The PDK used here is ASAP7 with modified .lib files: the timing, capacitance and power values were changed, while the .lef, .gds and wire RC files are unchanged. All results below are for the modified .lib, and differ from what the original PDK gives.

[src/rtl/dmem_arb_pkg.sv]
// Shared types and helpers for the data-RAM arbiter: port ids, word size, byte-enable expansion.
package dmem_arb_pkg;

  typedef logic [0:0] port_id_t;

  localparam port_id_t PORT_CORE = 1'b0;
  localparam port_id_t PORT_DBG  = 1'b1;

  localparam int WORD_BYTES = 4;

  function automatic logic [31:0] be2mask(input logic [3:0] be);
    logic [31:0] mask;
    mask = '0;
    for (int k = 0; k < WORD_BYTES; k++) begin
      mask[8*k +: 8] = {8{be[k]}};
    end
    return mask;
  endfunction

endpackage

[src/rtl/dmem_arb_if.sv]
// Bundle of both requester ports plus the single-port RAM side of the data-RAM arbiter.
interface dmem_arb_if #(
  parameter int ADDR_W = 13
);
  logic              req0, req1;
  logic              gnt0, gnt1;
  logic [31:0]       addr0, addr1;
  logic              we0, we1;
  logic [3:0]        be0, be1;
  logic [31:0]       wdata0, wdata1;
  logic              rvalid0, rvalid1;
  logic [31:0]       rdata0, rdata1;
  logic              err0, err1;
  logic              ram_cs;
  logic              ram_we;
  logic [ADDR_W-1:0] ram_addr;
  logic [31:0]       ram_wmask;
  logic [31:0]       ram_wdata;
  logic [31:0]       ram_rdata;

  modport slave (
    input  req0, req1, addr0, addr1, we0, we1, be0, be1, wdata0, wdata1, ram_rdata,
    output gnt0, gnt1, rvalid0, rvalid1, rdata0, rdata1, err0, err1,
           ram_cs, ram_we, ram_addr, ram_wmask, ram_wdata
  );

  modport master (
    output req0, req1, addr0, addr1, we0, we1, be0, be1, wdata0, wdata1, ram_rdata,
    input  gnt0, gnt1, rvalid0, rvalid1, rdata0, rdata1, err0, err1,
           ram_cs, ram_we, ram_addr, ram_wmask, ram_wdata
  );

endinterface

[src/rtl/dmem_arb_pick.sv]
// Combinational two-way grant pick; DMEM_ARB_RR_EN selects round-robin (last_winner flop),
// otherwise port 0 has fixed priority. Grants are suppressed while reset is asserted.
module dmem_arb_pick
  import dmem_arb_pkg::*;
(
  input  logic     clk,
  input  logic     rst_n,
  input  logic     req0,
  input  logic     req1,
  output logic     gnt0,
  output logic     gnt1,
  output logic     vld,
  output port_id_t win
);

  port_id_t conflict_win;

`ifdef DMEM_ARB_RR_EN
  port_id_t last_winner;

  always_ff @(posedge clk or negedge rst_n) begin
    if (!rst_n) begin
      last_winner <= PORT_DBG;
    end else if (vld) begin
      last_winner <= win;
    end
  end

  assign conflict_win = ~last_winner;
`else
  logic unused_clk;
  assign unused_clk   = clk;
  assign conflict_win = PORT_CORE;
`endif

  always_comb begin
    win = PORT_CORE;
    if (req0 && req1) begin
      win = conflict_win;
    end else if (req1) begin
      win = PORT_DBG;
    end
  end

  // rst_n gating keeps an in-flight request from being granted during reset
  assign vld  = rst_n && (req0 || req1);
  assign gnt0 = vld && (win == PORT_CORE);
  assign gnt1 = vld && (win == PORT_DBG);

endmodule

[src/rtl/dmem_arbiter.sv]
// Shares the single-port data RAM between core (port 0) and debug/loader (port 1); 0-cycle grant,
// response 1 cycle later; loser simply sees gnt low and holds. DMEM_ARB_RR_EN enables round-robin.
module dmem_arbiter
  import dmem_arb_pkg::*;
#(
  parameter logic [31:0] BASE_ADDR = 32'h0010_0000,
  parameter int          ADDR_W    = 13
) (
  input  logic      HCLK,
  input  logic      HRESETn,
  dmem_arb_if.slave bus
);

  logic        gnt0, gnt1, vld;
  port_id_t    win;
  logic [31:0] sel_addr, sel_wdata;
  logic [3:0]  sel_be;
  logic        sel_we;
  logic        in_win;

  logic        rsp_vld, rsp_err, rsp_we;
  port_id_t    rsp_id;
  logic [31:0] rsp_rdata;

  dmem_arb_pick u_pick (
    .clk   (HCLK),
    .rst_n (HRESETn),
    .req0  (bus.req0),
    .req1  (bus.req1),
    .gnt0  (gnt0),
    .gnt1  (gnt1),
    .vld   (vld),
    .win   (win)
  );

  assign bus.gnt0 = gnt0;
  assign bus.gnt1 = gnt1;

  assign sel_addr  = (win == PORT_DBG) ? bus.addr1  : bus.addr0;
  assign sel_wdata = (win == PORT_DBG) ? bus.wdata1 : bus.wdata0;
  assign sel_be    = (win == PORT_DBG) ? bus.be1    : bus.be0;
  assign sel_we    = (win == PORT_DBG) ? bus.we1    : bus.we0;

  assign in_win = (sel_addr[31:ADDR_W+2] == BASE_ADDR[31:ADDR_W+2]);

  // Byte offset is irrelevant to a word-wide RAM
  logic unused_addr_bits;
  assign unused_addr_bits = ^sel_addr[1:0];

  always_comb begin
    bus.ram_cs    = 1'b0;
    bus.ram_we    = 1'b0;
    bus.ram_addr  = '0;
    bus.ram_wmask = '0;
    bus.ram_wdata = '0;
    if (vld && in_win) begin
      bus.ram_cs    = 1'b1;
      bus.ram_we    = sel_we;
      bus.ram_addr  = sel_addr[ADDR_W+1:2];
      bus.ram_wmask = be2mask(sel_be);
      bus.ram_wdata = sel_wdata;
    end
  end

  always_ff @(posedge HCLK or negedge HRESETn) begin
    if (!HRESETn) begin
      rsp_vld <= 1'b0;
      rsp_id  <= PORT_CORE;
      rsp_err <= 1'b0;
      rsp_we  <= 1'b0;
    end else begin
      rsp_vld <= vld;
      rsp_id  <= win;
      rsp_err <= vld && !in_win;
      rsp_we  <= vld && sel_we;
    end
  end

  assign rsp_rdata = (rsp_vld && !rsp_we && !rsp_err) ? bus.ram_rdata : '0;

  assign bus.rvalid0 = rsp_vld && (rsp_id == PORT_CORE);
  assign bus.rvalid1 = rsp_vld && (rsp_id == PORT_DBG);
  assign bus.err0    = rsp_vld && rsp_err && (rsp_id == PORT_CORE);
  assign bus.err1    = rsp_vld && rsp_err && (rsp_id == PORT_DBG);
  assign bus.rdata0  = (rsp_id == PORT_CORE) ? rsp_rdata : '0;
  assign bus.rdata1  = (rsp_id == PORT_DBG)  ? rsp_rdata : '0;

endmodule

[src/flat_wrapper.sv]
// flat-port wrapper written by rule: the top's interface ports become plain ports
module dmem_arbiter_flat import dmem_arb_pkg::*;
#(
  parameter logic [31:0] BASE_ADDR = 32'h0010_0000,
  parameter int          ADDR_W    = 13
)
  (HCLK, HRESETn, bus_req0, bus_req1, bus_addr0, bus_addr1, bus_we0, bus_we1, bus_be0, bus_be1, bus_wdata0, bus_wdata1, bus_ram_rdata, bus_gnt0, bus_gnt1, bus_rvalid0, bus_rvalid1, bus_rdata0, bus_rdata1, bus_err0, bus_err1, bus_ram_cs, bus_ram_we, bus_ram_addr, bus_ram_wmask, bus_ram_wdata);
  dmem_arb_if #(.ADDR_W(ADDR_W)) bus_i ();
  input  logic HCLK;
  input  logic HRESETn;
  input wire logic [$bits(bus_i.req0)-1:0] bus_req0;
  input wire logic [$bits(bus_i.req1)-1:0] bus_req1;
  input wire logic [$bits(bus_i.addr0)-1:0] bus_addr0;
  input wire logic [$bits(bus_i.addr1)-1:0] bus_addr1;
  input wire logic [$bits(bus_i.we0)-1:0] bus_we0;
  input wire logic [$bits(bus_i.we1)-1:0] bus_we1;
  input wire logic [$bits(bus_i.be0)-1:0] bus_be0;
  input wire logic [$bits(bus_i.be1)-1:0] bus_be1;
  input wire logic [$bits(bus_i.wdata0)-1:0] bus_wdata0;
  input wire logic [$bits(bus_i.wdata1)-1:0] bus_wdata1;
  input wire logic [$bits(bus_i.ram_rdata)-1:0] bus_ram_rdata;
  output wire logic [$bits(bus_i.gnt0)-1:0] bus_gnt0;
  output wire logic [$bits(bus_i.gnt1)-1:0] bus_gnt1;
  output wire logic [$bits(bus_i.rvalid0)-1:0] bus_rvalid0;
  output wire logic [$bits(bus_i.rvalid1)-1:0] bus_rvalid1;
  output wire logic [$bits(bus_i.rdata0)-1:0] bus_rdata0;
  output wire logic [$bits(bus_i.rdata1)-1:0] bus_rdata1;
  output wire logic [$bits(bus_i.err0)-1:0] bus_err0;
  output wire logic [$bits(bus_i.err1)-1:0] bus_err1;
  output wire logic [$bits(bus_i.ram_cs)-1:0] bus_ram_cs;
  output wire logic [$bits(bus_i.ram_we)-1:0] bus_ram_we;
  output wire logic [$bits(bus_i.ram_addr)-1:0] bus_ram_addr;
  output wire logic [$bits(bus_i.ram_wmask)-1:0] bus_ram_wmask;
  output wire logic [$bits(bus_i.ram_wdata)-1:0] bus_ram_wdata;
  assign bus_i.req0 = bus_req0;
  assign bus_i.req1 = bus_req1;
  assign bus_i.addr0 = bus_addr0;
  assign bus_i.addr1 = bus_addr1;
  assign bus_i.we0 = bus_we0;
  assign bus_i.we1 = bus_we1;
  assign bus_i.be0 = bus_be0;
  assign bus_i.be1 = bus_be1;
  assign bus_i.wdata0 = bus_wdata0;
  assign bus_i.wdata1 = bus_wdata1;
  assign bus_i.ram_rdata = bus_ram_rdata;
  assign bus_gnt0 = bus_i.gnt0;
  assign bus_gnt1 = bus_i.gnt1;
  assign bus_rvalid0 = bus_i.rvalid0;
  assign bus_rvalid1 = bus_i.rvalid1;
  assign bus_rdata0 = bus_i.rdata0;
  assign bus_rdata1 = bus_i.rdata1;
  assign bus_err0 = bus_i.err0;
  assign bus_err1 = bus_i.err1;
  assign bus_ram_cs = bus_i.ram_cs;
  assign bus_ram_we = bus_i.ram_we;
  assign bus_ram_addr = bus_i.ram_addr;
  assign bus_ram_wmask = bus_i.ram_wmask;
  assign bus_ram_wdata = bus_i.ram_wdata;
  dmem_arbiter #(.BASE_ADDR(BASE_ADDR), .ADDR_W(ADDR_W)) u_core (.HCLK(HCLK), .HRESETn(HRESETn), .bus(bus_i));
endmodule
[config.mk]
export PLATFORM = asap7
export DESIGN_NAME = dmem_arbiter_flat
export DESIGN_NICKNAME = d
export VERILOG_FILES = /design/src/rtl/dmem_arb_pkg.sv /design/src/rtl/dmem_arb_if.sv /design/src/rtl/dmem_arb_pick.sv /design/src/rtl/dmem_arbiter.sv /design/src/flat_wrapper.sv
export SDC_FILE = /design/constraint.sdc
export NUM_CORES = 1
export LEC_CHECK = 0
export ABC_AREA = 1
export BUFFER_PORTS_ARGS = -buffer_cell BUFx4_ASAP7_75t_R
export CAP_MARGIN = 15
export CORE_UTILIZATION = 37
export CORNER = TC
export CTS_CLUSTER_DIAMETER = 25
export DETAILED_ROUTE_END_ITERATION = 8
export MAX_ROUTING_LAYER = M5
export PLACE_DENSITY_LB_ADDON = 0.1
export SYNTH_ARGS = -nofsm -noshare
export SYNTH_HDL_FRONTEND = slang
export SYNTH_SLANG_ARGS = --single-unit
export TC_NLDM_LIB_FILES = /design/modified/asap7sc7p5t_AO_RVT_TT_nldm_211120.lib /design/modified/asap7sc7p5t_INVBUF_RVT_TT_nldm_220122.lib /design/modified/asap7sc7p5t_OA_RVT_TT_nldm_211120.lib /design/modified/asap7sc7p5t_SIMPLE_RVT_TT_nldm_211120.lib /design/modified/asap7sc7p5t_SEQ_RVT_TT_nldm_220123.lib
[constraint.sdc]
# times in ps, capacitances in fF
create_clock -name HCLK -period 570 [get_ports HCLK]
set_clock_uncertainty 5 [all_clocks]
set_input_delay 114 -clock HCLK [delete_from_list [all_inputs] [get_ports HCLK]]
set_output_delay 114 -clock HCLK [all_outputs]
set_load 5 [all_outputs]
[asap7_excerpts/config.mk]
# From asap7/config.mk (excerpt)
# The design's config.mk overrides what is set with ?=.
export DONT_USE_CELLS          = *x1p*_ASAP7* *xp*_ASAP7*
export DONT_USE_CELLS          += SDF* ICG*
export MIN_ROUTING_LAYER       ?= M2
export MIN_CLK_ROUTING_LAYER   ?= M4
export MAX_ROUTING_LAYER       ?= M7
[asap7_excerpts/tech.lef]
# From asap7/lef/asap7_tech_1x_201209.lef (excerpt)
LAYER M2
  TYPE ROUTING ;
  DIRECTION HORIZONTAL ;
  WIDTH 0.018 ;
  PITCH 0.045 0.036 ;
END M2
LAYER M3
  TYPE ROUTING ;
  DIRECTION VERTICAL ;
  PITCH 0.036 ;
  WIDTH 0.018 ;
END M3
LAYER M4
  TYPE ROUTING ;
  DIRECTION HORIZONTAL ;
  PITCH 0.048 ;
  WIDTH 0.024 ;
END M4
LAYER M5
  TYPE ROUTING ;
  DIRECTION VERTICAL ;
  PITCH 0.048 ;
  WIDTH 0.024 ;
END M5
LAYER M6
  TYPE ROUTING ;
  DIRECTION HORIZONTAL ;
  PITCH 0.064 ;
  WIDTH 0.032 ;
END M6
LAYER M7
  TYPE ROUTING ;
  DIRECTION VERTICAL ;
  PITCH 0.064 ;
  WIDTH 0.032 ;
  TYPE ROUTING ;
  DIRECTION VERTICAL ;
END M7
# From asap7/lef/asap7sc7p5t_28_R_1x_220121a.lef (excerpt)
SITE asap7sc7p5t
  CLASS CORE ;
  SIZE 0.054 BY 0.270 ;
END asap7sc7p5t
[asap7_excerpts/setRC.tcl]
# From asap7/setRC.tcl (excerpt)
# Resistance in kohm and capacitance in fF, per um of wire. Final timing uses extracted values instead.
set_layer_rc -layer M2 -resistance 4.62311E-02 -capacitance 1.84542E-01
set_layer_rc -layer M3 -resistance 3.63251E-02 -capacitance 1.53955E-01
set_layer_rc -layer M4 -resistance 2.03083E-02 -capacitance 1.89434E-01
set_layer_rc -layer M5 -resistance 1.93005E-02 -capacitance 1.71593E-01
set_layer_rc -layer M6 -resistance 1.18619E-02 -capacitance 1.76146E-01
set_layer_rc -layer M7 -resistance 1.25311E-02 -capacitance 1.47030E-01
set_wire_rc -signal -resistance 3.23151E-02 -capacitance 1.73323E-01
set_wire_rc -clock -resistance 5.13971E-02 -capacitance 1.44549E-01
[asap7_excerpts/modified/cells.lib]
/* modified .lib (not the original values) */
/* An excerpt, not the whole library; the values are the modified ones that the flow read. It holds,
   for a selection of cell families, the type with the most total area after synthesis of run 1. It
   also covers part of the worst setup path after synthesis of run 1. Some of that path's arcs have
   their delay table, with only the index points near the path's slews and loads. Further tables are
   examples, with their first few index points only. All files have the units and conditions of the
   first. Everything else is left out. */
/* /design/modified/asap7sc7p5t_AO_RVT_TT_nldm_211120.lib (modified) */
library (asap7sc7p5t_AO_RVT_TT_nldm_211120) {
  delay_model : table_lookup;
  capacitive_load_unit (1,ff);
  leakage_power_unit : "1pW";
  time_unit : "1ps";
  voltage_unit : "1V";
  nom_voltage : 0.7;
  lu_table_template (delay_template_7x7_x1) {
    variable_1 : input_net_transition;
    variable_2 : total_output_net_capacitance;
  }
  power_lut_template (power_template_7x7_x1) {
    variable_1 : input_transition_time;
    variable_2 : total_output_net_capacitance;
  }
  cell (AOI21x1_ASAP7_75t_R) {
    area : 0.11664;
    leakage_power () {
      value : 45.7052;
    }
    pin (Y) {
      direction : output;
      function : "(!A1 * !B) + (!A2 * !B)";
      timing () {
        related_pin : "A1";
        timing_sense : negative_unate;
        timing_type : combinational;
        cell_rise (delay_template_7x7_x1) {
          index_1 ("5, 10, 20");
          index_2 ("0.36, 0.72");
          values ( \
            "9.21087, 10.9334", \
            "10.6168, 12.323", \
            "12.7146, 14.7685" \
          );
        }
      }
      internal_power () {
        related_pin : "B";
        when : "(!A1 * !A2)";
        rise_power (power_template_7x7_x1) {
          index_1 ("5, 10, 20");
          index_2 ("0.36, 0.72");
          values ( \
            "0.215608, 0.218963", \
            "0.210725, 0.214898", \
            "0.210503, 0.210451" \
          );
        }
      }
    }
    pin (A1) {
      direction : input;
      capacitance : 0.956767;
    }
    pin (A2) {
      direction : input;
      capacitance : 0.828429;
    }
    pin (B) {
      direction : input;
      capacitance : 0.975558;
    }
  }
}
/* /design/modified/asap7sc7p5t_INVBUF_RVT_TT_nldm_220122.lib (modified) */
library (asap7sc7p5t_INVBUF_RVT_TT_nldm_211120) {
  lu_table_template (delay_template_7x7_x1) {
    variable_1 : input_net_transition;
    variable_2 : total_output_net_capacitance;
  }
  cell (BUFx2_ASAP7_75t_R) {
    area : 0.0729;
    leakage_power () {
      value : 47.7491;
    }
    pin (Y) {
      direction : output;
      function : "A";
    }
    pin (A) {
      direction : input;
      capacitance : 0.491537;
    }
  }
  cell (BUFx6f_ASAP7_75t_R) {
    area : 0.1458;
    pin (Y) {
      direction : output;
      function : "A";
      timing () {
        related_pin : "A";
        timing_sense : positive_unate;
        timing_type : combinational;
        cell_rise (delay_template_7x7_x1) {
          index_1 ("40, 80");
          index_2 ("5.76, 11.52");
          values ( \
            "37.2513, 43.1251", \
            "46.7226, 52.6987" \
          );
        }
      }
    }
    pin (A) {
      direction : input;
      capacitance : 1.10664;
    }
  }
  cell (INVx1_ASAP7_75t_R) {
    area : 0.04374;
    leakage_power () {
      value : 27.6258;
    }
    pin (Y) {
      direction : output;
      function : "!A";
      timing () {
        related_pin : "A";
        timing_sense : negative_unate;
        timing_type : combinational;
        cell_rise (delay_template_7x7_x1) {
          index_1 ("5, 10");
          index_2 ("0.72, 1.44, 2.88");
          values ( \
            "6.90715, 9.84125, 15.5755", \
            "8.69936, 11.6159, 17.3129" \
          );
        }
      }
    }
    pin (A) {
      direction : input;
      capacitance : 0.595131;
    }
  }
}
/* /design/modified/asap7sc7p5t_OA_RVT_TT_nldm_211120.lib (modified) */
library (asap7sc7p5t_OA_RVT_TT_nldm_211120) {
  lu_table_template (delay_template_7x7_x1) {
    variable_1 : input_net_transition;
    variable_2 : total_output_net_capacitance;
  }
  cell (OAI21x1_ASAP7_75t_R) {
    area : 0.11664;
    leakage_power () {
      value : 54.6332;
    }
    pin (Y) {
      direction : output;
      function : "(!A1 * !A2) + (!B)";
      timing () {
        related_pin : "A2";
        timing_sense : negative_unate;
        timing_type : combinational;
        cell_rise (delay_template_7x7_x1) {
          index_1 ("10, 20");
          index_2 ("1.44, 2.88, 5.76");
          values ( \
            "14.3896, 19.9814, 31.0538", \
            "17.0366, 22.6275, 33.7097" \
          );
        }
      }
    }
    pin (A1) {
      direction : input;
      capacitance : 0.878796;
    }
    pin (A2) {
      direction : input;
      capacitance : 0.752473;
    }
    pin (B) {
      direction : input;
      capacitance : 0.988045;
    }
  }
}
/* /design/modified/asap7sc7p5t_SIMPLE_RVT_TT_nldm_211120.lib (modified) */
library (asap7sc7p5t_SIMPLE_RVT_TT_nldm_211120) {
  lu_table_template (delay_template_7x7_x1) {
    variable_1 : input_net_transition;
    variable_2 : total_output_net_capacitance;
  }
  power_lut_template (power_template_7x7_x1) {
    variable_1 : input_transition_time;
    variable_2 : total_output_net_capacitance;
  }
  cell (AND2x2_ASAP7_75t_R) {
    area : 0.08748;
    pin (Y) {
      direction : output;
      function : "(A * B)";
      timing () {
        related_pin : "B";
        timing_sense : positive_unate;
        timing_type : combinational;
        cell_fall (delay_template_7x7_x1) {
          index_1 ("10, 20, 40");
          index_2 ("1.44, 2.88");
          values ( \
            "20.2839, 23.3333", \
            "23.885, 26.9146", \
            "30.2159, 33.3507" \
          );
        }
      }
    }
    pin (A) {
      direction : input;
      capacitance : 0.396327;
    }
    pin (B) {
      direction : input;
      capacitance : 0.431584;
    }
  }
  cell (AND3x1_ASAP7_75t_R) {
    area : 0.08748;
    leakage_power () {
      value : 37.2812;
    }
    pin (Y) {
      direction : output;
      function : "(A * B * C)";
      internal_power () {
        related_pin : "C";
        rise_power (power_template_7x7_x1) {
          index_1 ("5, 10, 20");
          index_2 ("0.72, 1.44, 2.88");
          values ( \
            "0.104803, 0.109375, 0.114289", \
            "0.101357, 0.105719, 0.110662", \
            "0.0962761, 0.100234, 0.102689" \
          );
        }
      }
    }
    pin (A) {
      direction : input;
      capacitance : 0.483599;
    }
    pin (B) {
      direction : input;
      capacitance : 0.453472;
    }
    pin (C) {
      direction : input;
      capacitance : 0.452878;
    }
  }
  cell (NAND2x1_ASAP7_75t_R) {
    area : 0.08748;
    leakage_power () {
      value : 36.4942;
    }
    pin (Y) {
      direction : output;
      function : "(!A) + (!B)";
      timing () {
        related_pin : "B";
        timing_sense : negative_unate;
        timing_type : combinational;
        cell_rise (delay_template_7x7_x1) {
          index_1 ("5, 10");
          index_2 ("0.72, 1.44");
          values ( \
            "10.6921, 14.5829", \
            "12.9057, 16.7241" \
          );
        }
      }
    }
    pin (A) {
      direction : input;
      capacitance : 1.0991;
    }
    pin (B) {
      direction : input;
      capacitance : 1.09927;
    }
  }
  cell (NOR2x1_ASAP7_75t_R) {
    area : 0.08748;
    leakage_power () {
      value : 36.9283;
    }
    pin (Y) {
      direction : output;
      function : "(!A * !B)";
      timing () {
        related_pin : "A";
        timing_sense : negative_unate;
        timing_type : combinational;
        cell_fall (delay_template_7x7_x1) {
          index_1 ("10, 20");
          index_2 ("1.44, 2.88");
          values ( \
            "10.2299, 13.9949", \
            "12.9772, 16.8248" \
          );
        }
      }
      internal_power () {
        related_pin : "B";
        rise_power (power_template_7x7_x1) {
          index_1 ("5, 10");
          index_2 ("0.72, 1.44, 2.88");
          values ( \
            "0.246327, 0.251155, 0.254624", \
            "0.238518, 0.245946, 0.248007" \
          );
        }
      }
    }
    pin (A) {
      direction : input;
      capacitance : 0.981333;
    }
    pin (B) {
      direction : input;
      capacitance : 0.996836;
    }
  }
  cell (OR4x1_ASAP7_75t_R) {
    area : 0.10206;
    leakage_power () {
      value : 41.7486;
    }
    pin (Y) {
      direction : output;
      function : "(A) + (B) + (C) + (D)";
      timing () {
        related_pin : "A";
        timing_sense : positive_unate;
        timing_type : combinational;
        cell_rise (delay_template_7x7_x1) {
          index_1 ("5, 10");
          index_2 ("0.72, 1.44");
          values ( \
            "11.742, 14.4091", \
            "13.2165, 15.8711" \
          );
        }
      }
    }
    pin (A) {
      direction : input;
      capacitance : 0.643869;
    }
    pin (B) {
      direction : input;
      capacitance : 0.596003;
    }
    pin (C) {
      direction : input;
      capacitance : 0.591599;
    }
    pin (D) {
      direction : input;
      capacitance : 0.612611;
    }
  }
  cell (TIEHIx1_ASAP7_75t_R) {
    area : 0.04374;
    leakage_power () {
      value : 0.377038;
    }
    pin (H) {
      direction : output;
      function : "1";
    }
  }
}
/* /design/modified/asap7sc7p5t_SEQ_RVT_TT_nldm_220123.lib (modified) */
library (asap7sc7p5t_SEQ_RVT_TT_nldm_220123) {
  lu_table_template (delay_template_7x7) {
    variable_1 : input_net_transition;
    variable_2 : total_output_net_capacitance;
  }
  cell (DFFASRHQNx1_ASAP7_75t_R) {
    area : 0.37908;
    leakage_power () {
      value : 124.079;
    }
    pin (QN) {
      direction : output;
      function : "IQN";
      timing () {
        related_pin : "CLK";
        timing_sense : non_unate;
        timing_type : rising_edge;
        cell_rise (delay_template_7x7) {
          index_1 ("5, 10, 20");
          index_2 ("0.72, 1.44, 2.88");
          values ( \
            "47.696, 52.5195, 60.4515", \
            "49.3, 54.1219, 62.0593", \
            "52.4205, 57.2585, 65.1873" \
          );
        }
      }
    }
    pin (CLK) {
      direction : input;
      capacitance : 0.36569;
    }
    pin (D) {
      direction : input;
      capacitance : 0.443726;
    }
    pin (RESETN) {
      direction : input;
      capacitance : 0.584434;
    }
    pin (SETN) {
      direction : input;
      capacitance : 0.852766;
    }
    ff (IQN,IQNN) {
      clear : "!SETN";
      clocked_on : "CLK";
      next_state : "!D";
      preset : "!RESETN";
    }
  }
}
The following results are with the modified .lib, not the original.
; The excerpt's cells in the synthesized netlist of run 1
[synth_cells_by_type]
columns = cell, count, area_um2
row1 = AND3x1, 115, 10.060
row2 = NOR2x1, 71, 6.211
row3 = AOI21x1, 49, 5.715
row4 = BUFx2, 58, 4.228
row5 = DFFASRHQNx1, 4, 1.516
row6 = BUFx6f, 5, 0.729
row7 = INVx1, 16, 0.700
row8 = AND2x2, 5, 0.437
row9 = NAND2x1, 5, 0.437
row10 = OAI21x1, 2, 0.233
row11 = OR4x1, 1, 0.102
row12 = TIEHIx1, 1, 0.044
row13 = types not in the excerpt (2), 6, 0.846
row14 = total, 338, 31.260

; Slew, load and delay along the worst setup path after synthesis of run 1
; No wires, ideal clock.
[synth_path_start]
path_kind = input to output
input_arrival_ps = 114.0
[synth_arcs]
columns = cell, pins, edge_in_out, input_transition_ps, fanout, output_load_fF, arc_delay_ps, t_out_ps
row1 = INVx1, A -> Y, fall -> rise, 0.0, 1, 1.00, 6.2, 120.2
row2 = NOR2x1, B -> Y, rise -> fall, 10.3, 5, 2.91, 13.1, 133.4
row3 = AND2x2, B -> Y, fall -> fall, 19.5, 1, 1.10, 23.0, 156.4
row4 = NAND2x1, B -> Y, fall -> rise, 8.7, 1, 0.94, 13.5, 169.9
row5 = NOR2x1, A -> Y, rise -> fall, 19.4, 2, 1.75, 13.6, 183.6
row6 = OAI21x1, A2 -> Y, fall -> rise, 15.1, 5, 5.53, 31.5, 215.1
row7 = BUFx6f, A -> Y, rise -> rise, 54.2, 10, 9.97, 44.9, 260.0
row8 = NOR2x1, B -> Y, rise -> fall, 27.4, 8, 8.44, 32.1, 292.1
row9 = BUFx2, A -> Y, fall -> fall, 49.5, 1, 5.00, 54.2, 346.3
[synth_capture]
arrival_time_ps = 346.3
t_required_ps = 451.0
setup_slack_ps = 104.7

The following results are with the modified .lib, not the original.
==> results.cfg, run 1 <==
[global_routing]
grt_pass1_wl_um = 2020
grt_use_m2_pct = 22.1
first_global_vias = 4026
overflow = 0
grt.busiest_layer = M3
grt.m4_usage_pct = 8.57
grt_use_total_pct = 16.5
grt_max_degree = 51
gr-usage-m3_pct = 23.2

[routing]
ant_nets = 0
drt-initial-drc-count = 116
wl_per_cell_um = 2.04
drc = 0
via_per_inst = 6.18
drt-total-wl_um = 1380
num_vias = 4185
drtPass1Iterations = 4

[die]
die_w_um = 11.2
initial_core_util_pct = 38.4
dieArea_um2 = 125
rows = 33
die_h_um = 11.2
boundaryPins = 323
core_um2 = 81.3

[placement]
port_buffers = 318
gp_congestion = 0.611
dpl.hpwl_um = 1220

[finish]
drive_above_1_share_pct = 55.8
fin_nets = 787
diodes = 0
syn_to_final_growth_pct = 99.8

[critical_path]
path_max_fanout = 16
critPathKind = in2out
cp.arrival_ps = 391
cp-start-kind = primary input
worstPathRequired_ps = 451
path_depth = 10
path_buf_inv = 5
slowest_delay_ps = 67
slowest_stage = BUFx3
crit_family = buffers and inverters
crit_chain = BUFx4 > INVx1 > NOR2x1 > AND2x2 > NAND2x1 > NOR2x1 > OAI21x1 > BUFx3 > INVx1 > BUFx4
critPathCaptureType = primary output
crit_start = bus_req1

[synthesis]
synth_top_area_share_pct = 32.2
avgSynthCellArea_um2 = 0.0925
syn-cell-area_um2 = 31.3
post-synth-top-count-cell = AND3x1
yosysWarningCount = 1
ys_seq_area_share_pct = 4.85
ys_top_cells_by_count = 115 x AND3x1, 71 x NOR2x1, 58 x BUFx2, 49 x AOI21x1, 16 x INVx1
ys.flop_type = DFFASRHQNx1
synthDistinctLibCells = 14
ys_ff_latch = 4
synth_area_leaders = AND3x1 32%, NOR2x1 20%, AOI21x1 18%
yosysTopAreaCell = AND3x1
async_flop_share_pct = 100
synthCells = 338

[timing]
tns_ps = 0
min_period_ps = 510
hold_viol = 0
tightest_slew_ps = 187
timing.slew.headroom_pct = 41.5
period_share_pct = 89.5
rsz0062_at_grt = no
maxSlewViolCount = 0
setup_viol = 0
fin_hold_ws_ps = 67.1
clock.fmax_mhz = 1960

[clock_tree]
cts_buffer_depth = 2
cts.sinks = 4
cts_tree = built
postCtsHoldBufs = 0
ctsResizeCount = 0
clkTransAtPathRegs_ps = 12
postCtsSetupRepairBufs = 0
cts_made_buffers = 3
cts_max_level = 1
root_buffer = BUFx2

[status]
status = completed

[run]
cap_violations = 0

[pwr]
switching_share_pct = 43.5
p_per_area_mw_per_mm2 = 1310
ir_drop_mv = 0.422
switchingPower_uw = 35.5
power_frac_clock_pct = 8.3
pwr-share-comb_pct = 85.0
seq_power_share_pct = 6.7
cellLeakagePower_uw = 0.0273
p_int_uw = 46.2

[worst_hold_path]
hp-class = in2async
==> area by class of cell <==
type	count	area, um2
clock buffers	3	0.219
fillers	468	18.9
inverters	16	0.714
multi-input cells	254	24.0
flip-flops and latches	4	1.52
well taps	66	1.92
tie cells	4	0.175
repair buffers	330	33.9
==> layout by cell type (no fill, tap or decap), drive strengths merged <==
| master | n |
|---|---|
| AOI21 | 49 |
| NOR3 | 4 |
| INV | 16 |
| OA21 | 2 |
| TIEHI | 4 |
| AND2 | 5 |
| NOR2 | 71 |
| OAI21 | 2 |
| NAND2 | 5 |
| OR4 | 1 |
| DFFASRHQN | 4 |
| AND3 | 115 |
| BUF | 333 |
==> kinds of logic (layout without fill, tap and decap cells) <==
logic type / Yosys count / count (layout) / synth area share (%)
AO/OA/AOI/OAI: 53 / 53 / 19.7
buffers and inverters: 79 / 349 / 18.1
flip-flops: 4 / 4 / 4.85
other: 1 / 4 / 0.140
AND/OR/NAND/NOR: 201 / 201 / 57.2
==> sequential cells by signal, indices dropped and copies added (netlist names) <==
signal	cells
u_core.rsp_id	1
u_core.rsp_vld	1
u_core.rsp_err	1
u_core.rsp_we	1
==> layer usage <==
metal	routed length, um	vias to the layer above	part of all wire, %
M1	-	1650	-
M2	384	1945	28
M3	568	416	41
M4	240	174	17
M5	187	0	14
M6	0	0	0
M7	0	-	0
==> worst max path at each step <==
stage	to	slack [ps]
2_1_floorplan	bus_ram_wmask[10]	105
3_3_place_gp	bus_ram_cs	59
3_5_place_dp	bus_ram_cs	60
4_1_cts	bus_ram_cs	59
5_1_grt	bus_ram_cs	50
6_report	bus_ram_cs	60
==> stage by stage <==
step	cells	utilization, %	setup WS (ps)	power (uW)	instance area [um2]
2_1_floorplan	341	-	105	40.5	31.4
3_3_place_gp	674	76.5	59.2	74.2	62.2
3_5_place_dp	674	76.5	59.6	75.2	62.2
4_1_cts	677	76.8	58.7	82.1	62.4
5_1_grt	677	76.8	49.8	85.2	62.4
6_report	677	76.8	59.6	81.7	62.4
==> power by group through the flow <==
| stage | Sequential, uW | Combinational, uW | Clock [uW] |
|---|---|---|---|
| floorplan | 5.52 | 35.0 | 0 |
| global placement | 5.56 | 68.6 | 0 |
| detailed placement | 5.58 | 69.6 | 0 |
| CTS | 5.49 | 69.7 | 6.88 |
| global route | 5.50 | 72.4 | 7.27 |
| finish | 5.49 | 69.5 | 6.74 |
Note: power is estimated with default switching activity, not from simulation.
==> run 2: changes to the inputs <==
--- a/config.mk
+++ b/config.mk
@@ -5,15 +5,15 @@
 export SDC_FILE = /design/constraint.sdc
 export NUM_CORES = 1
 export LEC_CHECK = 0
-export ABC_AREA = 1
 export BUFFER_PORTS_ARGS = -buffer_cell BUFx4_ASAP7_75t_R
 export CAP_MARGIN = 15
-export CORE_UTILIZATION = 37
+export CORE_UTILIZATION = 38
 export CORNER = TC
 export CTS_CLUSTER_DIAMETER = 25
 export DETAILED_ROUTE_END_ITERATION = 8
 export MAX_ROUTING_LAYER = M5
 export PLACE_DENSITY_LB_ADDON = 0.1
+export RECOVER_POWER = 100
 export SYNTH_ARGS = -nofsm -noshare
 export SYNTH_HDL_FRONTEND = slang
 export SYNTH_SLANG_ARGS = --single-unit
The following results are with the modified .lib, not the original.
==> run 2 against run 1 <==
Effect of this change:
- synthesized area up 2.6%
- fmax down 3.4%
- combinational power down 4.6%
- largest power group unchanged
- final cell count down 3.0%
- largest cell class unchanged
- first-iteration DRC count down 31%
- non-clock buffer count down 5
==> results.cfg, run 2 <==
[global_routing]
grt_max_degree = 51
grt_use_total_pct = 17.2
grt_pass1_wl_um = 2100
first_global_vias = 4139
overflow = 0

[finish]
syn_to_final_growth_pct = 92.8
diodes = 0
drive_above_1_share_pct = 76.3
fillers = 454
final_common_cell = BUFx4
layout_common_cells = 317 x BUFx4, 55 x AND3x1, 51 x OA21x2
fin_nets = 767
final_cells = 657

[clock_tree]
cts_max_level = 1
cts_made_buffers = 3
cts_tree = built
root_buffer = BUFx2
clkTransAtPathRegs_ps = 12
cts_buffer_depth = 2
postCtsHoldBufs = 0
postCtsSetupRepairBufs = 0
ctsResizeCount = 0
cts.sinks = 4

[timing]
tns_ps = 0
finalWorstSetupSlack_ps = 41.8
tightest_slew_ps = 158
hold_viol = 0
clock.fmax_mhz = 1890
timing.slew.headroom_pct = 50.6
maxSlewViolCount = 0
rsz0062_at_grt = no
period_share_pct = 92.7
min_period_ps = 528
setup_viol = 0

[routing]
wl_per_cell_um = 2.17
drt-total-wl_um = 1430
drc = 0
via_per_inst = 6.29
num_vias = 4131
drtPass1Iterations = 3
route.m3.wl_um = 609
ant_nets = 0
drt-initial-drc-count = 80
wl_m4_um = 214
wl_m2_um = 444

[synthesis]
yosysWarningCount = 1
ys_seq_area_share_pct = 4.73
syn-cell-area_um2 = 32.1
synth_top_area_share_pct = 16.2
avgSynthCellArea_um2 = 0.0993
ys_top_cells_by_count = 55 x AND3x1, 51 x OA21x2, 49 x AO21x1, 49 x BUFx2, 37 x AND2x2
async_flop_share_pct = 100
synth_area_leaders = OA21x2 16%, AND3x1 15%, AND2x4 14%
synthDistinctLibCells = 25
yosysTopAreaCell = OA21x2
synthCells = 323
ys_ff_latch = 4
ys.flop_type = DFFASRHQNx1
post-synth-top-count-cell = AND3x1

[die]
dieArea_um2 = 125
rows = 33
core_um2 = 81.3
die_w_um = 11.2
boundaryPins = 323
initial_core_util_pct = 39.4
die_h_um = 11.2

[placement]
dpl.hpwl_um = 1250
place_ws_ps = 55.7
place_inst = 654
port_buffers = 318
gp_congestion = 0.623

[pwr]
cellLeakagePower_uw = 0.0308
p_per_area_mw_per_mm2 = 1270
ir_drop_mv = 0.453
total_power_uw = 78.8

[status]
status = completed

[critical_path]
worstPathRequired_ps = 451
cp-start-kind = primary input
critPathCaptureType = primary output
path_max_fanout = 28
critPathKind = in2out
crit_start = bus_req1
cp.arrival_ps = 409

[worst_hold_path]
hp-class = in2async

[run]
cap_violations = 0
[run 2: changes by cell type after synthesis, sizes merged, moves of 49 or more]
| cell | change |
|---|---|
| NOR2 | -67 |
| AND2 | +62 |
| OA21 | +49 |
| AOI21 | -49 |
| AND3 | -60 |
| AO21 | +49 |
[run 2: cell type report]
class | instances | area [um2] | share of cell area, %
Timing Repair Buffer | 325 | 33.2 | 53.7
Tie cell | 4 | 0.175 | 0.283
Clock buffer | 3 | 0.219 | 0.354
Sequential cell | 4 | 1.52 | 2.45
Inverter | 11 | 0.525 | 0.849
Multi-Input combinational cell | 244 | 24.3 | 39.3
Tap cell | 66 | 1.92 | 3.11
[run 2: worst max-delay path, cell delays in order]
cell and delay (ps):
BUFx2 48, OAI21x1 29, INVx3 12, AND5x1 71
BUFx6f 60, OA21x2 29, BUFx4 40
[run 2: worst max-delay path by stage]
stage	endpoint	slack, ps	cells after the start
after floorplan	bus_ram_wmask[10]	113	7
after global placement	bus_ram_wmask[4]	57	7
after detailed placement	bus_ram_wmask[16]	56	7
after CTS	bus_ram_wmask[16]	56	7
after global routing	bus_ram_wdata[20]	28	7
final	bus_ram_wdata[20]	42	7
[run 2: kinds of logic (layout without fill, tap and decap cells)]
kind of cell | after synthesis | after routing | synth area share, %
simple gates | 142 | 142 | 45.8
compound gates | 102 | 102 | 30.5
buf+inv | 74 | 339 | 18.9
flops | 4 | 4 | 4.73
other cells | 1 | 4 | 0.136
[run 2: layer usage]
metal	up-vias	part of all wire (%)	GRT usage [%]
M7	-	0	-
M6	0	0	-
M5	0	11	7.59
M4	157	15	7.14
M3	395	43	25.3
M2	1968	31	25.0
M1	1611	-	-
[run 2: metrics by stage]
stage	area, um2	hold WS [ps]	util [%]
2_1_floorplan	32.2	89.3	-
3_3_place_gp	61.9	119	76.1
3_5_place_dp	61.9	120	76.1
4_1_cts	62.1	67.9	76.4
5_1_grt	61.8	67.6	76.1
6_report	61.8	68.9	76.1
[run 2: power breakdown]
group	internal, uW	switching, uW
Clock	4.08	2.86
Sequential	5.13	0.431
Combinational	40.2	26.1
Total	49.4	29.4
==> run 3: changes to the inputs <==
--- a/config.mk
+++ b/config.mk
@@ -7,7 +7,7 @@
 export LEC_CHECK = 0
 export BUFFER_PORTS_ARGS = -buffer_cell BUFx4_ASAP7_75t_R
 export CAP_MARGIN = 15
-export CORE_UTILIZATION = 38
+export CORE_UTILIZATION = 36
 export CORNER = TC
 export CTS_CLUSTER_DIAMETER = 25
 export DETAILED_ROUTE_END_ITERATION = 8
@@ -16,5 +16,7 @@
 export RECOVER_POWER = 100
 export SYNTH_ARGS = -nofsm -noshare
 export SYNTH_HDL_FRONTEND = slang
+export SYNTH_HIERARCHICAL = 1
+export SYNTH_MINIMUM_KEEP_SIZE = 0
 export SYNTH_SLANG_ARGS = --single-unit
 export TC_NLDM_LIB_FILES = /design/modified/asap7sc7p5t_AO_RVT_TT_nldm_211120.lib /design/modified/asap7sc7p5t_INVBUF_RVT_TT_nldm_220122.lib /design/modified/asap7sc7p5t_OA_RVT_TT_nldm_211120.lib /design/modified/asap7sc7p5t_SIMPLE_RVT_TT_nldm_211120.lib /design/modified/asap7sc7p5t_SEQ_RVT_TT_nldm_220123.lib
The following results are with the modified .lib, not the original.
==> run 3 against run 2 <==
Effect of this change:
- sequential power about the same
- total power decreased by 3.4%
- utilization increased by 1.0 points
- sequential cell count unchanged
- final cell count decreased by 1.1%
- synthesized area decreased by 9.7%
- die area decreased by 3.9%
- count of clock-buffer cells in the layout unchanged
==> results.cfg, run 3 <==
[critical_path]
path_max_fanout = 24
cp-endpoint = bus_ram_wdata[1]
worstPathRequired_ps = 451
cp-start-kind = primary input
crit_family = buffers and inverters
crit_chain = BUFx4 > INVx1 > AND2x2 > OR4x1 > INVx1 > AO33x2 > BUFx6f > AND3x2 > BUFx4
critPathCaptureType = primary output
slowest_delay_ps = 68
crit_start = bus_req0
path_depth = 9
cp.arrival_ps = 432
path_buf_inv = 5
slowest_stage = AO33x2
critPathKind = in2out

[routing]
wl_per_cell_um = 2.02
via_per_inst = 5.95
drt-initial-drc-count = 90
ant_nets = 0
drtPass1Iterations = 4
drt-total-wl_um = 1310
num_vias = 3866
drc = 0

[timing]
rsz0062_at_grt = no
period_share_pct = 96.7
maxSlewViolCount = 0
tns_ps = 0
clock.fmax_mhz = 1810
timing.slew.headroom_pct = 48.3
setup_viol = 0
finalWorstSetupSlack_ps = 18.9
tightest_slew_ps = 166
hold_viol = 0
min_period_ps = 551

[synthesis]
async_flop_share_pct = 100
ys_seq_area_share_pct = 5.24
ys.flop_type = DFFASRHQNx1
synthDistinctLibCells = 19
avgSynthCellArea_um2 = 0.0922
synth_top_area_share_pct = 36.3
synthCells = 314
ys_top_cells_by_count = 120 x AND2x2, 51 x BUFx2, 50 x AO21x1, 40 x AND3x2, 13 x AND3x1
post-synth-top-count-cell = AND2x2
yosysWarningCount = 34
synth_area_leaders = AND2x2 36%, AO21x1 15%, AND3x2 14%
yosysTopAreaCell = AND2x2
syn-cell-area_um2 = 29.0
ys_ff_latch = 4

[placement]
placed_cell_area_um2 = 59.1
dpl.hpwl_um = 1180
place_ws_ps = 21.1
port_buffers = 318
gp_congestion = 0.637

[status]
status = completed

[die]
initial_core_util_pct = 37.6
core_um2 = 77.0
rows = 32
boundaryPins = 323
die_h_um = 11.0
dieArea_um2 = 120
die_w_um = 11.0

[pwr]
pwr-share-comb_pct = 83.7
p_int_uw = 48.3
seq_power_share_pct = 7.4
power_frac_clock_pct = 9.0
switchingPower_uw = 27.7
cellLeakagePower_uw = 0.0289
ir_drop_mv = 0.475
total_power_uw = 76.1
switching_share_pct = 36.4
p_per_area_mw_per_mm2 = 1280

[global_routing]
first_global_vias = 3806
grt_max_degree = 54
grt_use_total_pct = 16.6
grt_pass1_wl_um = 1980
overflow = 0

[finish]
fin_nets = 762
diodes = 0
drive_above_1_share_pct = 83.8
fin_area_um2 = 59.3
syn_to_final_growth_pct = 105
layout_common_cells = 318 x BUFx4, 120 x AND2x2, 50 x AO21x1
final_common_cell = BUFx4

[clock_tree]
cts.sinks = 4
clkTransAtPathRegs_ps = 12
root_buffer = BUFx2
postCtsHoldBufs = 0
cts_buffer_depth = 2
cts_made_buffers = 3
cts_tree = built
ctsResizeCount = 0
postCtsSetupRepairBufs = 0
cts_max_level = 1

[worst_hold_path]
hp-class = in2async

[run]
cap_violations = 0
run 3: kinds of logic after synthesis:
logic type,synth area share [%]
AND/OR/NAND/NOR,60.4
AO/OA/AOI/OAI,16.0
other,0.151
buffers and inverters,18.2
flip-flops,5.24
run 3: layer usage:
layer	part of all wire, %	wire, um	vias up	global-route usage (%)
M1	-	-	1539	-
M2	32	420	1764	23.7
M3	41	535	389	23.0
M4	15	191	174	7.23
M5	13	164	0	9.19
M6	0	0	0	-
M7	0	0	-	-
run 3: per-stage QoR:
step | hold WS [ps] | instances | utilization [%]
after detailed placement | 118 | 647 | 76.8
after global routing | 63.8 | 650 | 77.1
after CTS | 66.8 | 650 | 77.1
final | 67.6 | 650 | 77.1
after floorplan | 89.3 | 317 | -
after global placement | 118 | 647 | 76.8
run 3: final cells by class:
| type | count | area (um2) |
|---|---|---|
| clock buffers | 3 | 0.219 |
| inverters | 10 | 0.452 |
| tie cells | 4 | 0.175 |
| fillers | 463 | 17.7 |
| flip-flops and latches | 4 | 1.52 |
| well taps | 64 | 1.87 |
| multi-input cells | 242 | 22.1 |
| repair buffers | 323 | 33.0 |
run 3: power groups by stage:
stage	combinational [uW]	clock [uW]	sequential, uW
floorplan	31.2	0	5.62
detailed placement	64.0	0	5.67
CTS	64.1	6.94	5.59
global placement	63.2	0	5.63
finish	63.7	6.82	5.59
global route	66.4	7.82	5.61
run 3: how the worst min path moves through the flow:
stage          startpoint                       end  slack (ps)  depth (start not counted)
2_1_floorplan     HRESETn  u_core/rsp_err$_DFF_PN0_          89                          0
3_3_place_gp      HRESETn  u_core/rsp_err$_DFF_PN0_         118                          1
3_5_place_dp      HRESETn   u_core/rsp_we$_DFF_PN0_         118                          1
4_1_cts           HRESETn   u_core/rsp_we$_DFF_PN0_          67                          1
5_1_grt           HRESETn   u_core/rsp_we$_DFF_PN0_          64                          1
6_report          HRESETn   u_core/rsp_we$_DFF_PN0_          68                          1
